<file path="config.mk">
export PLATFORM = ihp-sg13g2
export DESIGN_NAME = intc
export DESIGN_NICKNAME = d
export VERILOG_FILES = /design/src/rtl/intc.sv
export SDC_FILE = /design/constraint.sdc
export NUM_CORES = 1
export LEC_CHECK = 0
export BUFFER_PORTS_ARGS = -buffer_cell sg13g2_buf_2
export CORE_MARGIN = 17
export CORE_UTILIZATION = 54
export CTS_BUF_LIST = sg13g2_buf_16
export DETAILED_ROUTE_END_ITERATION = 12
export PLACE_DENSITY = 0.9
export SYNTH_ARGS = -nofsm -noshare
export SYNTH_HDL_FRONTEND = slang
export SYNTH_SLANG_ARGS = --single-unit
</file>
<file path="constraint.sdc">
create_clock -name clk -period 2.2 [get_ports clk]
set_input_delay 0.44 -clock clk [delete_from_list [all_inputs] [get_ports clk]]
set_output_delay 0.44 -clock clk [all_outputs]
set_load 0.05 [all_outputs]
</file>
<file path="src/rtl/intc.sv">
// rtl/intc.sv - eight-source prioritised interrupt controller with bus registers
//
// Ports:
//   clk      single clock, all state updates on its rising edge
//   rst_n    asynchronous active-low reset
//   din      bus write data (DW bits)
//   addr     bus register word address (AW bits)
//   we       1 = write din to addr, 0 = read addr into dout next cycle
//   dout     registered read data, holds while we=1
//   irq_src  interrupt sources, rising-edge detected ([0]=T0, [1]=T1, [7:2] spare)
//   irq_req  registered interrupt request to the CPU
//   irq_vec  registered index of the source requested or in service
//   irq_ack  CPU acknowledge pulse, honoured only while requesting
//
// Register map (word addresses):
//   0x00 ICTR  [0] global enable
//   0x01 IEN   [7:0] per-source enable
//   0x02 IPND  [7:0] pending, write-1-to-clear
//   0x03 IVEC  read {in_service, 0..., vec[2:0]}
//   0x04 EOI   any write ends service
module intc #(
    parameter int DW = 16,
    parameter int AW = 12
) (
    input  logic          clk,
    input  logic          rst_n,
    input  logic [DW-1:0] din,
    input  logic [AW-1:0] addr,
    input  logic          we,
    output logic [DW-1:0] dout,
    input  logic [7:0]    irq_src,
    output logic          irq_req,
    output logic [2:0]    irq_vec,
    input  logic          irq_ack
);

    localparam logic [AW-1:0] A_ICTR = AW'(0);
    localparam logic [AW-1:0] A_IEN  = AW'(1);
    localparam logic [AW-1:0] A_IPND = AW'(2);
    localparam logic [AW-1:0] A_IVEC = AW'(3);
    localparam logic [AW-1:0] A_EOI  = AW'(4);

    typedef enum logic [1:0] {
        S_IDLE,
        S_REQ,
        S_SERVICE
    } state_t;

    state_t     state, state_n;
    logic       ictr, ictr_n;
    logic [7:0] ien, ien_n;
    logic [7:0] ipnd, ipnd_n;
    logic [7:0] src_q;
    logic       armed;
    logic [2:0] vec, vec_n;
    logic       req_q;

    logic [7:0]    edges;
    logic [7:0]    active;
    logic [2:0]    winner;
    logic [7:0]    w1c_mask;
    logic [7:0]    ack_mask;
    logic [DW-1:0] rd_data;
    logic          wr_ictr, wr_ien, wr_ipnd, wr_eoi;

    // Only the low byte of write data is architecturally used.
    logic unused_din;
    assign unused_din = ^din[DW-1:8];

    assign wr_ictr = we && (addr == A_ICTR);
    assign wr_ien  = we && (addr == A_IEN);
    assign wr_ipnd = we && (addr == A_IPND);
    assign wr_eoi  = we && (addr == A_EOI);

    // The first edge after reset release only samples the sources, so a
    // line already high when reset lifts is not mistaken for a new edge.
    assign edges  = armed ? (irq_src & ~src_q) : 8'h00;
    assign active = ipnd & ien;

    // Lowest index wins: scan from the top so lower bits overwrite.
    always_comb begin
        winner = 3'd0;
        for (int i = 7; i >= 0; i--) begin
            if (active[i]) begin
                winner = 3'(i);
            end
        end
    end

    assign ictr_n   = wr_ictr ? din[0] : ictr;
    assign ien_n    = wr_ien ? din[7:0] : ien;
    assign w1c_mask = wr_ipnd ? din[7:0] : 8'h00;
    assign ack_mask = ((state == S_REQ) && irq_ack) ? (8'h01 << vec) : 8'h00;

    // New edges are OR-ed in last so a same-cycle set beats any clear.
    assign ipnd_n = (ipnd & ~w1c_mask & ~ack_mask) | edges;

    always_comb begin
        state_n = state;
        vec_n   = vec;
        case (state)
            S_IDLE: begin
                if (ictr && (active != 8'h00)) begin
                    state_n = S_REQ;
                    vec_n   = winner;
                end
            end
            S_REQ: begin
                // Withdrawal is judged on the post-write values so that a
                // software clear drops irq_req on the very next cycle.
                if (irq_ack) begin
                    state_n = S_SERVICE;
                end else if (!ipnd_n[vec] || !ien_n[vec] || !ictr_n) begin
                    state_n = S_IDLE;
                end
            end
            S_SERVICE: begin
                if (wr_eoi) begin
                    state_n = S_IDLE;
                end
            end
            default: begin
                state_n = S_IDLE;
            end
        endcase
    end

    always_comb begin
        rd_data = '0;
        case (addr)
            A_ICTR: rd_data[0]   = ictr;
            A_IEN:  rd_data[7:0] = ien;
            A_IPND: rd_data[7:0] = ipnd;
            A_IVEC: begin
                rd_data[DW-1] = (state == S_SERVICE);
                rd_data[2:0]  = vec;
            end
            default: rd_data = '0;
        endcase
    end

    always_ff @(posedge clk or negedge rst_n) begin
        if (!rst_n) begin
            state <= S_IDLE;
            ictr  <= 1'b0;
            ien   <= 8'h00;
            ipnd  <= 8'h00;
            src_q <= 8'h00;
            armed <= 1'b0;
            vec   <= 3'd0;
            req_q <= 1'b0;
            dout  <= '0;
        end else begin
            state <= state_n;
            ictr  <= ictr_n;
            ien   <= ien_n;
            ipnd  <= ipnd_n;
            src_q <= irq_src;
            armed <= 1'b1;
            vec   <= vec_n;
            req_q <= (state_n == S_REQ);
            if (!we) begin
                dout <= rd_data;
            end
        end
    end

    assign irq_req = req_q;
    assign irq_vec = vec;

endmodule

</file>
# Word level (Yosys, flattened, before mapping)
# Cells that the tools add are included.
[classes] order_cmp=1 bitwise_logic=8 n_reduce_logical=15 shift=1 muxes=26 n_eq_ne=7
[op_table] operator="AND 8 bit" count=4
[op_table] operator="2-to-1 mux 8 bit" count=4
[op_table] operator="equality test 12 x 2 -> 1 bit, second input constant" count=2
[op_table] operator="2-to-1 mux 3 bit" count=8
[op_table] operator="inverter 8 bit" count=3
[op_table] operator="equality test 12 x 1 -> 1 bit, second input constant" count=1
[op_table] operator="equality test 12 x 3 -> 1 bit, second input constant" count=1
[op_table] operator="zero test 12 bit" count=1
[op_table] operator="one-hot mux 2 bit (3 select lines)" count=2
[op_table] operator="one-hot mux 5 bit (2 select lines)" count=1
[op_table] operator="2-to-1 mux 2 bit" count=4
[op_table] operator="OR 8 bit" count=1
[op_table] operator="nonzero test 8 bit" count=1
[op_table] operator="left shift 1 x 3 -> 8 bit, first input constant" count=1
[op_table] operator="binary-select mux 1 bit (select 3 bit)" count=2
[op_table] operator="logical AND 1 bit" count=6
[op_table] operator="equality test 2 x 1 -> 1 bit, second input constant" count=2
[op_table] operator="< comparator 3 x 4 -> 1 bit, second input constant" count=1
[op_table] operator="2-to-1 mux 1 bit" count=4
[op_table] operator="one-hot mux 1 bit (4 select lines)" count=1
[op_table] operator="zero test 1 bit" count=3
[op_table] operator="equality test 2 bit, second input constant" count=1
[op_table] operator="zero test 2 bit" count=1
[op_table] operator="logical OR 1 bit" count=2
[op_table] operator="AND reduction 2 bit" count=1
[word_totals] word_cells=67 reg_bits=41 output_inout_bits=20

# Longest topological paths before layout
# Gate-level depths: netlist (run 1).
[depth] word_depth=16 ltp_mapped=8 ltp_nobuf=7

# Worst setup path before layout (run 1)
# OpenSTA, ideal clock, no wires.
[synth_timing] path_type="input to register" from="in addr[11]" to="reg req_q (netlist: irq_req)" path_slack_ps=507 t_required_ps=2079 stages=8 arrival_time_ps=1572 path_cell_list="or4_1 -> or4_1 -> nor3_2 -> buf_8 -> mux2_2 -> mux2_1 -> and4_1 -> or3_1"
[synth_via] elab_cells_between_ends=29 cone_classes="4 x eq/ne; 11 x mux; 4 x bitwise; 10 x reduce/logical"
[synth_rtl] item="start: declaration" line="28" source="input logic [AW-1:0] addr,"
[synth_rtl] item="equality test 12 x 1 -> 1 bit" line="71" source="assign wr_ien = we && (addr == A_IEN);"
[synth_rtl] item="logical AND 1 bit" line="71"
[synth_rtl] item="2-to-1 mux 8 bit" line="91" source="assign ien_n = wr_ien ? din[7:0] : ien;"
[synth_rtl] item="net ien_n[5]" line="51" source="logic [7:0] ien, ien_n;"
[synth_rtl] item="binary-select mux 1 bit (select 3 bit)" line="113" source="end else if (!ipnd_n[vec] || !ien_n[vec] || !ictr_n) begin"
[synth_rtl] item="2-to-1 mux 1 bit (not written as such)" line="113"
[synth_rtl] item="zero test 1 bit" line="113"
[synth_rtl] item="logical OR 1 bit (2 in a row)" line="113"
[synth_rtl] item="2-to-1 mux 2 bit" line="113"
[synth_rtl] item="2-to-1 mux 2 bit" line="111" source="if (irq_ack) begin"
[synth_rtl] item="one-hot mux 2 bit (3 select lines)" line="101" source="case (state)"
[synth_rtl] item="net state_n[0]" line="49" source="state_t state, state_n;"
[synth_rtl] item="equality test 2 x 1 -> 1 bit" line="161" source="req_q <= (state_n == S_REQ);"
[synth_rtl] item="end signal: assignment" line="161"
[synth_rtl] item="end: declaration" line="56" source="logic req_q;"
# The timed path passes the listed nets, and every way through them passes these cells. The select of a mux whose other input is x is not followed.
# A chain may end at the register's enable or synchronous reset.

# Worst setup path in the final report (run 1)
# Ends and elaborated chain as after synthesis.

==> results of run 1 <==
-- critical path: cells and delay by family --
kind,cells,cell delay (ns)
muxes,2,0.35
buffers and inverters,2,0.26
and+or+nand+nor,5,0.81
-- power by group through the flow --
stage | Combinational (mW) | Sequential (mW) | Clock (mW)
after floorplan | 0.0364 | 0.978 | 0
after global placement | 0.0721 | 0.978 | 0
after detailed placement | 0.0747 | 0.979 | 0
after CTS | 0.0751 | 0.972 | 0.834
after global routing | 0.0823 | 0.973 | 0.861
final | 0.0756 | 0.972 | 0.821
-- through the flow --
stage	setup slack [ns]	util (%)	power [mW]	area (um^2)
2_1_floorplan	0.5071	-	1.015	4050
3_3_place_gp	0.2529	62.26	1.050	4424
3_5_place_dp	0.2276	62.26	1.053	4424
4_1_cts	0.3838	68.00	1.881	4832
5_1_grt	0.2966	68.00	1.916	4832
6_report	0.3785	68.00	1.869	4832
-- registers in the layout (all words and copies together), names as in the netlist --
| register | flops |
|---|---|
| state | 1 |
| ipnd | 8 |
| dout | 9 |
| irq_vec | 3 |
| irq_req | 1 |
| src_q | 8 |
| armed | 1 |
| ictr | 1 |
| ien | 8 |
-- layout make-up --
type	count	area [um^2]	share of cell area (%)
Tie cell	8	58.06	1.202
Multi-Input combinational cell	167	1847	38.23
Timing Repair Buffer	59	509.8	10.55
Clock buffer	9	408.2	8.449
Sequential cell	40	1960	40.56
Inverter	9	48.99	1.014
-- layer usage --
layer   up-vias  share of wire (%)
Metal5        -                  0
Metal4        0                5.0
Metal3       77                 44
Metal2      831                 51
Metal1      990                  -
-- cells in the mapped netlist, types with 3 or more instances --
| master | n | share of area [%] |
|---|---|---|
| nand3b_1 | 9 | 2.9 |
| and2_1 | 8 | 1.8 |
| nand2b_1 | 7 | 1.6 |
| nor2b_1 | 6 | 1.4 |
| nand4_1 | 4 | 1.1 |
| mux2_1 | 7 | 3.2 |
| dfrbpq_1 | 40 | 49 |
| nor3_1 | 4 | 0.91 |
| a21oi_1 | 10 | 2.3 |
| mux2_2 | 5 | 2.5 |
| nand2_1 | 24 | 4.3 |
| o21ai_1 | 25 | 5.7 |
| or4_1 | 4 | 1.4 |
| nand3_1 | 6 | 1.4 |
| mux4_1 | 3 | 2.9 |
| a21o_1 | 9 | 2.9 |
| buf_1 | 13 | 2.4 |
| a22oi_1 | 15 | 4.1 |
| inv_1 | 9 | 1.2 |
| nor2_1 | 6 | 1.1 |
| nor4_1 | 4 | 1.1 |
-- logic make-up (layout without fill, tap and decap cells) --
kind of cell | after synthesis | in the layout
simple gates | 91 | 91
compound gates | 61 | 61
flops | 40 | 40
buf+inv | 25 | 77
mux | 15 | 15
other cells | 2 | 8
-- worst max path at each step --
stage | start | to
2_1_floorplan | addr[11] | irq_req$_DFF_PN0_
3_3_place_gp | addr[11] | irq_req$_DFF_PN0_
3_5_place_dp | addr[11] | irq_req$_DFF_PN0_
4_1_cts | addr[11] | irq_req$_DFF_PN0_
5_1_grt | addr[11] | irq_req$_DFF_PN0_
6_report | addr[11] | irq_req$_DFF_PN0_
==> results.yml, run 1 <==
cts:
  cts_max_level: 3
  path_clk_slew_ns: 0.02
  cts_setup_buffers: 0
  ctsLongestPathBuffers: 2
  cts_hold_buffers: 0
  cts.sink_count: 40
  clockRootBuffer: "buf_16"
  cts_tree: "built"
  clk_latency_ns: 0.16
  ctsResizeCount: 0
  cts_made_buffers: 9
layout:
  final_cell_mix: "buf_2, dfrbpq_1, o21ai_1"
  area_growth_pct: 20.61
  final_nets: 334
  nFillCells: 339
  antenna_cells: 0
  final_common_cell: "buf_2"
  drive_above_1_share_pct: 21.23
  stdcell_count: 292
global_routing:
  grt_max_degree: 9
  metal2_usage_pct: 19.73
  use_metal3_pct: 12.65
  grt_pass1_wl_mm: 12.44
  track_usage_pct: 7.892
  grt_use_metal4_pct: 0
  busiest_layer: "Metal2"
  grt-ovfl-total: 0
  antenna_found_initial: 0
  grt_pass1_vias: 1913
sta:
  fmax_mhz: 549.0
  min_period_ns: 1.821
  timing.setup.tns_ns: 0
  slew-limit-headroom_pct: 87.36
  worst_pin_slew_ns: 0.3168
  rsz0062_at_grt: "no"
  hold_viol_final: 0
  drv_fanout: 0
  fin_skew_ns: 0.003212
  slew_viol_final: 0
  fin_hold_ws_ns: 0.2852
  fin_crit_sh_pct: 82.80
  report.final.setup_viol: 0
pwr:
  peakVddDrop_mv: 4.490
  p_switching_mw: 0.2780
  switching_share_pct: 14.88
  pwr-share-seq_pct: 52.0
  pwr-share-comb_pct: 4.0
  pwr-share-clk_pct: 43.9
  leakage_nw: 176.1
  p_int_mw: 1.591
  power_density_nw_per_um2: 386.8
floorplan:
  num_tap_cells: 0
  dieArea_um2: 14430
  num_io_pins: 60
  die_y_um: 120.1
  rows: 22
  core-area_um2: 7105
  start_util_pct: 56.38
  fp.dieW_um: 120.1
critical_path:
  required_ns: 2.24
  start_kind: "input pin"
  worst-r2r-cell-count: 7
  worstSetupPathType: "input pin to flip-flop"
  rrSetupSlack_ns: 0.80
  slowest_stage: "mux2_2"
  rr_endpoint: "irq_req$_DFF_PN0_"
  cp-end-kind: "flip-flop"
  critPathMaxFanout: 8
  crit_chain: "buf_2 > or4_1 > or4_1 > nor3_2 > buf_2 > mux2_2 > mux2_1 > and4_1 > or3_1"
  r2r_start: "irq_req$_DFF_PN0_"
  arrival_ns: 1.86
  max_stage_delay_ns: 0.22
routing:
  drt-metal2-wl_mm: 4.002
  dr_wl_metal3_mm: 3.412
  drtIter0Drc: 153
  drtPass1Iterations: 4
  vias: 1898
  finalWirelength_mm: 7.808
  postRouteAntennaNets: 0
  metal4_length_um: 394
  drc: 0
  avgViaCountPerCell: 6.500
  post_drt_wl_per_cell_um: 26.74
synth:
  synth_comb_area_leader: "simple AND/OR/NAND/NOR gates"
  syn_area_um2: 4006
  yosys.area_share.simple_pct: 22.01
  synth_seq_cells: 40
  synth.area.mux_share_pct: 8.516
  synth-compound-area-share_pct: 15.57
  synth_xor_xnor_area_share_pct: 0
  avgSynthCellArea_um2: 17.12
  synth_ff_type: "dfrbpq_1"
  ys_seq_area_share_pct: 48.92
  postSynthCellCount: 234
  synth.distinct_cells: 32
  yosys_warnings: 1
run:
  drv_cap: 0
hold_path:
  hold_end: "dout[6]$_DFFE_PN0N_"
  hp-start: "dout[6]$_DFFE_PN0N_"
  hp-class: "flip-flop to flip-flop"
  holdPathStages: 2
placed_design:
  place_congestion: 0.4753
  dp.cells: 283
  post-dp-hpwl_mm: 6.273
  portBuffers: 44
status:
  outcome: "finished clean"
No activity file was read; power rests on OpenSTA's default activity.
==> run 2: changes to the inputs <==
--- a/config.mk
+++ b/config.mk
@@ -7,10 +7,10 @@
 export LEC_CHECK = 0
 export BUFFER_PORTS_ARGS = -buffer_cell sg13g2_buf_2
 export CORE_MARGIN = 17
-export CORE_UTILIZATION = 54
+export CORE_UTILIZATION = 49
 export CTS_BUF_LIST = sg13g2_buf_16
 export DETAILED_ROUTE_END_ITERATION = 12
-export PLACE_DENSITY = 0.9
+export PLACE_DENSITY = 0.86
 export SYNTH_ARGS = -nofsm -noshare
 export SYNTH_HDL_FRONTEND = slang
 export SYNTH_SLANG_ARGS = --single-unit
==> constraint.sdc (replaced) <==
create_clock -name clk -period 1.6 [get_ports clk]
set_input_delay 0.32 -clock clk [delete_from_list [all_inputs] [get_ports clk]]
set_output_delay 0.32 -clock clk [all_outputs]
set_load 0.05 [all_outputs]
==> run 2 against run 1 <==
  * Wire length up 5.0%
  * Flip-flop and latch count unchanged
  * Cell count up 4.8%
  * Worst hold slack worse by 0.030 ns
  * Core utilization down 4.3 points
  * Critical path type unchanged
  * Largest cell class unchanged
==> results.yml, run 2 (synthesis results as in run 1) <==
critical_path:
  worstSetupPathType: "input pin to flip-flop"
  required_ns: 1.64
  max_stage_delay_ns: 0.22
  cp-end-kind: "flip-flop"
  slowest_stage: "or4_1"
  start_kind: "input pin"
  critPathMaxFanout: 8
  crit_chain: "buf_2 > or4_1 > or4_1 > nor3_2 > buf_8 > mux2_2 > mux2_1 > and4_1 > or3_1"
  cp_common_cell: "or4_1"
  rrSetupSlack_ns: 0.24
  arrival_ns: 1.58
pwr:
  peakVddDrop_mv: 4.915
  leakage_nw: 209.3
  power_density_nw_per_um2: 516.8
layout:
  stdcell_count: 306
  largest_reg_flops: 9
  regMostFlops: "dout"
  drive_above_1_share_pct: 21.90
  final_area_um2: 4975
  final_nets: 348
  area_growth_pct: 24.18
  final_util_pct: 63.75
  final_cell_mix: "buf_2, dfrbpq_1, o21ai_1, buf_1, nand2_1"
  antenna_cells: 0
  final_common_cell: "buf_2"
routing:
  drtPass1Iterations: 4
  drtIter0Drc: 102
  post_drt_wl_per_cell_um: 26.78
  postRouteAntennaNets: 0
  vias: 1946
  drc: 0
  finalWirelength_mm: 8.196
  avgViaCountPerCell: 6.359
sta:
  min_period_ns: 1.538
  setup_slack_ns: 0.06242
  slew-limit-headroom_pct: 88.33
  fin_hold_ws_ns: 0.2555
  fin_crit_sh_pct: 96.10
  slew_viol_final: 0
  report.final.setup_viol: 0
  worst_pin_slew_ns: 0.2926
  hold_viol_final: 0
  fmax_mhz: 650.4
  drv_fanout: 0
  fin_skew_ns: 0.0008277
  rsz0062_at_grt: "no"
floorplan:
  die_y_um: 124.4
  core-area_um2: 7804
  start_util_pct: 51.34
  num_io_pins: 60
  fp.dieW_um: 124.4
  num_tap_cells: 0
  dieArea_um2: 15480
  rows: 23
placed_design:
  post-dp-hpwl_mm: 6.380
  place_ws_ns: -0.1119
  dp.cells: 294
  placed_cell_area_um2: 4527
  place_congestion: 0.4813
  portBuffers: 44
cts:
  cts_tree: "built"
  cts_hold_buffers: 0
  clockRootBuffer: "buf_16"
  cts_made_buffers: 9
  cts_max_level: 3
  cts.sink_count: 40
  path_clk_slew_ns: 0.02
  ctsLongestPathBuffers: 2
  clk_latency_ns: 0.16
global_routing:
  track_usage_pct: 7.634
  grt_pass1_vias: 2024
  grt_max_degree: 9
  grt-ovfl-total: 0
  grt_pass1_wl_mm: 12.98
  antenna_found_initial: 0
status:
  outcome: "finished clean"
run:
  drv_cap: 0
hold_path:
  hp-class: "input pin to flip-flop"
run 2: final cells by class:
cell class	count	area [um^2]
Clock buffer	9	408.2
Multi-Input combinational cell	167	1863
Tie cell	8	58.06
Timing Repair Buffer	73	636.9
Fill cell	399	2829
Sequential cell	40	1960
Inverter	9	48.99
run 2: repair_timing:
action                     CTS  global route
gates resized for setup      0             2
setup buffers                0             3
hold endpoints to repair     0             0
setup endpoints to repair    0             1
run 2: through the flow:
step,power [mW],setup TNS [ns]
global route,2.641,0
detailed placement,1.452,-0.2941
CTS,2.587,0
floorplan,1.395,0
global placement,1.448,-0.1015
finish,2.571,0
run 2: final timing paths:
| kind | startpoint | end | depth (start not counted) |
|---|---|---|---|
| hold / removal | irq_src[3] | src_q[3]$_DFF_PN0_ | 1 |
| max in group asynchronous | rst_n | irq_req$_DFF_PN0_ | 3 |
| min in group asynchronous | rst_n | src_q[5]$_DFF_PN0_ | 1 |
| setup reg to reg | irq_req$_DFF_PN0_ | irq_req$_DFF_PN0_ | 7 |
| hold reg to reg | dout[5]$_DFFE_PN0N_ | dout[5]$_DFFE_PN0N_ | 2 |
| setup / recovery | addr[11] | irq_req$_DFF_PN0_ | 9 |
run 2: power by group:
part	total, mW	switching [mW]	internal (mW)
Sequential	1.34	0.00462	1.33
Clock	1.13	0.311	0.815
Combinational	0.108	0.0660	0.0417
run 2: metal layers:
layer	vias to the layer above	global-route usage, %	routed length, um	part of all wire [%]
Metal2	856	18.96	4106	50
Metal1	1014	-	-	-
Metal3	76	12.07	3653	45
Metal4	0	0.4294	436	5.3
Metal5	-	0	0	0
run 2: worst max-delay path, delay by kind of cell:
family,cells,cell delay [ns]
multiplexers,2,0.31
AND/OR/NAND/NOR,5,0.77
buffers and inverters,2,0.18
==> run 3: changes to the inputs <==
--- a/config.mk
+++ b/config.mk
@@ -7,10 +7,11 @@
 export LEC_CHECK = 0
 export BUFFER_PORTS_ARGS = -buffer_cell sg13g2_buf_2
 export CORE_MARGIN = 17
-export CORE_UTILIZATION = 49
-export CTS_BUF_LIST = sg13g2_buf_16
+export CORE_UTILIZATION = 50
+export CTS_BUF_LIST = sg13g2_buf_4 sg13g2_buf_8
 export DETAILED_ROUTE_END_ITERATION = 12
-export PLACE_DENSITY = 0.86
+export PLACE_DENSITY = 0.87
+export RECOVER_POWER = 25
 export SYNTH_ARGS = -nofsm -noshare
 export SYNTH_HDL_FRONTEND = slang
 export SYNTH_SLANG_ARGS = --single-unit
==> run 3 against run 2 <==
  * Clock skew rose by 0.0084 ns
  * Core utilization fell by 3.2 points
  * First-iteration DRC count rose by 14%
  * Register-to-register slack got worse by 0.02 ns
  * Cell count rose by 0.65%
  * Critical path type unchanged
  * Largest power group unchanged
==> results.yml, run 3 (synthesis results as in run 1) <==
pwr:
  p_total_mw: 1.855
  power_density_nw_per_um2: 396.5
  peakVddDrop_mv: 2.741
  leakage_nw: 211.9
routing:
  finalWirelength_mm: 7.852
  drc: 0
  drt-metal2-wl_mm: 4.126
  vias: 1932
  drtIter0Drc: 116
  post_drt_wl_per_cell_um: 25.49
  postRouteAntennaNets: 0
  dr_wl_metal3_mm: 3.386
  avgViaCountPerCell: 6.273
  drtPass1Iterations: 4
  metal4_length_um: 301
critical_path:
  arrival_ns: 1.63
  worstSetupPathType: "input pin to flip-flop"
  cp-end-kind: "flip-flop"
  max_stage_delay_ns: 0.21
  start_kind: "input pin"
  slowest_stage: "or4_1"
  critPathMaxFanout: 3
  crit_chain: "buf_2 > or4_1 > or4_1 > buf_1 > or3_2 > a21oi_1 > buf_1 > nand4_1 > nand3_1 > or3_1"
  required_ns: 1.73
cts:
  ctsResizeCount: 0
  cts_tree: "built"
  cts_setup_buffers: 0
  cts.sink_count: 40
  clk_latency_ns: 0.24
  clockRootBuffer: "buf_4"
  cts_hold_buffers: 0
  path_clk_slew_ns: 0.05
  cts_max_level: 3
  cts_made_buffers: 9
  ctsLongestPathBuffers: 2
floorplan:
  start_util_pct: 51.89
  num_io_pins: 60
  die_y_um: 123.5
  core-area_um2: 7720
  fp.dieW_um: 123.5
  num_tap_cells: 0
  dieArea_um2: 15250
  rows: 23
layout:
  final_cell_mix: "dfrbpq_1, buf_1, buf_2"
  seq_area_um2: 1960
  antenna_cells: 0
  final_util_pct: 60.59
  drive_above_1_share_pct: 17.86
  final_common_cell: "dfrbpq_1"
  multiInputGateArea_um2: 1847
  area_growth_pct: 16.76
  regMostFlops: "dout"
  final_nets: 350
  largest_reg_flops: 9
  nFillCells: 420
  final_area_um2: 4678
placed_design:
  place_ws_ns: -0.1278
  post-dp-hpwl_mm: 6.280
  portBuffers: 44
  place_congestion: 0.4943
  placed_cell_area_um2: 4549
sta:
  report.final.setup_viol: 0
  hold_viol_final: 0
  slew-limit-headroom_pct: 88.76
  rsz0062_at_grt: "no"
  fin_skew_ns: 0.009186
  fin_crit_sh_pct: 93.74
  min_period_ns: 1.500
  fmax_mhz: 666.7
  slew_viol_final: 0
  setup_slack_ns: 0.1001
  fin_hold_ws_ns: 0.1821
  drv_fanout: 0
  worst_pin_slew_ns: 0.2818
global_routing:
  grt_pass1_vias: 2009
  track_usage_pct: 7.325
  grt-ovfl-total: 0
  grt_pass1_wl_mm: 12.58
  grt_max_degree: 9
  antenna_found_initial: 0
hold_path:
  hp-class: "input pin to flip-flop"
run:
  drv_cap: 0
status:
  outcome: "finished clean"
run 3: cell count changes in the layout (fill, tap and decap cells not counted), moves of 9 or more:
cell    delta
buf_1     +12
buf_2     -10
buf_16     -9
buf_4      +9
run 3: power breakdown:
part / switching [mW] / internal [mW]
Clock: 0.215 / 0.206
Sequential: 0.00476 / 1.33
Combinational: 0.0640 / 0.0392
run 3: final timing paths:
kind                            slack, ns                 from  depth (start not counted)                  end
worst min-delay path                 0.18           irq_src[5]                          1   src_q[5]$_DFF_PN0_
min in group asynchronous            0.39                rst_n                          1   src_q[5]$_DFF_PN0_
worst max-delay path                 0.10             addr[11]                         10    irq_req$_DFF_PN0_
max in group asynchronous            0.71                rst_n                          3     ien[7]$_DFF_PN0_
worst min register to register       0.29  dout[7]$_DFFE_PN0N_                          2  dout[7]$_DFFE_PN0N_
worst max register to register       0.22    irq_req$_DFF_PN0_                          7    irq_req$_DFF_PN0_
run 3: through the flow:
| step | setup TNS, ns | std cells |
|---|---|---|
| final | 0 | 308 |
| after global routing | 0 | 308 |
| after CTS | 0 | 306 |
| after detailed placement | -0.1278 | 297 |
| after global placement | -0.09214 | 297 |
| after floorplan | 0 | 240 |
run 3: cell type report:
cell class / count / area share [%]
Clock buffer: 9 / 2.793
Inverter: 9 / 1.047
Multi-Input combinational cell: 167 / 39.49
Sequential cell: 40 / 41.89
Tie cell: 8 / 1.241
Timing Repair Buffer: 75 / 13.54
run 3: metal layers:
layer   vias to the layer above  track usage (%)  part of all wire (%)
Metal1                     1024                -                     -
Metal2                      849            19.13                    53
Metal3                       53            11.20                    43
Metal4                        6                0                   3.8
Metal5                        -                0                  0.48
run 3: worst max-delay path, delay by kind of cell:
family	cells	cell delay (ns)
AOI/OAI and AO/OA	1	0.16
buffers and inverters	3	0.26
and+or+nand+nor	6	0.89
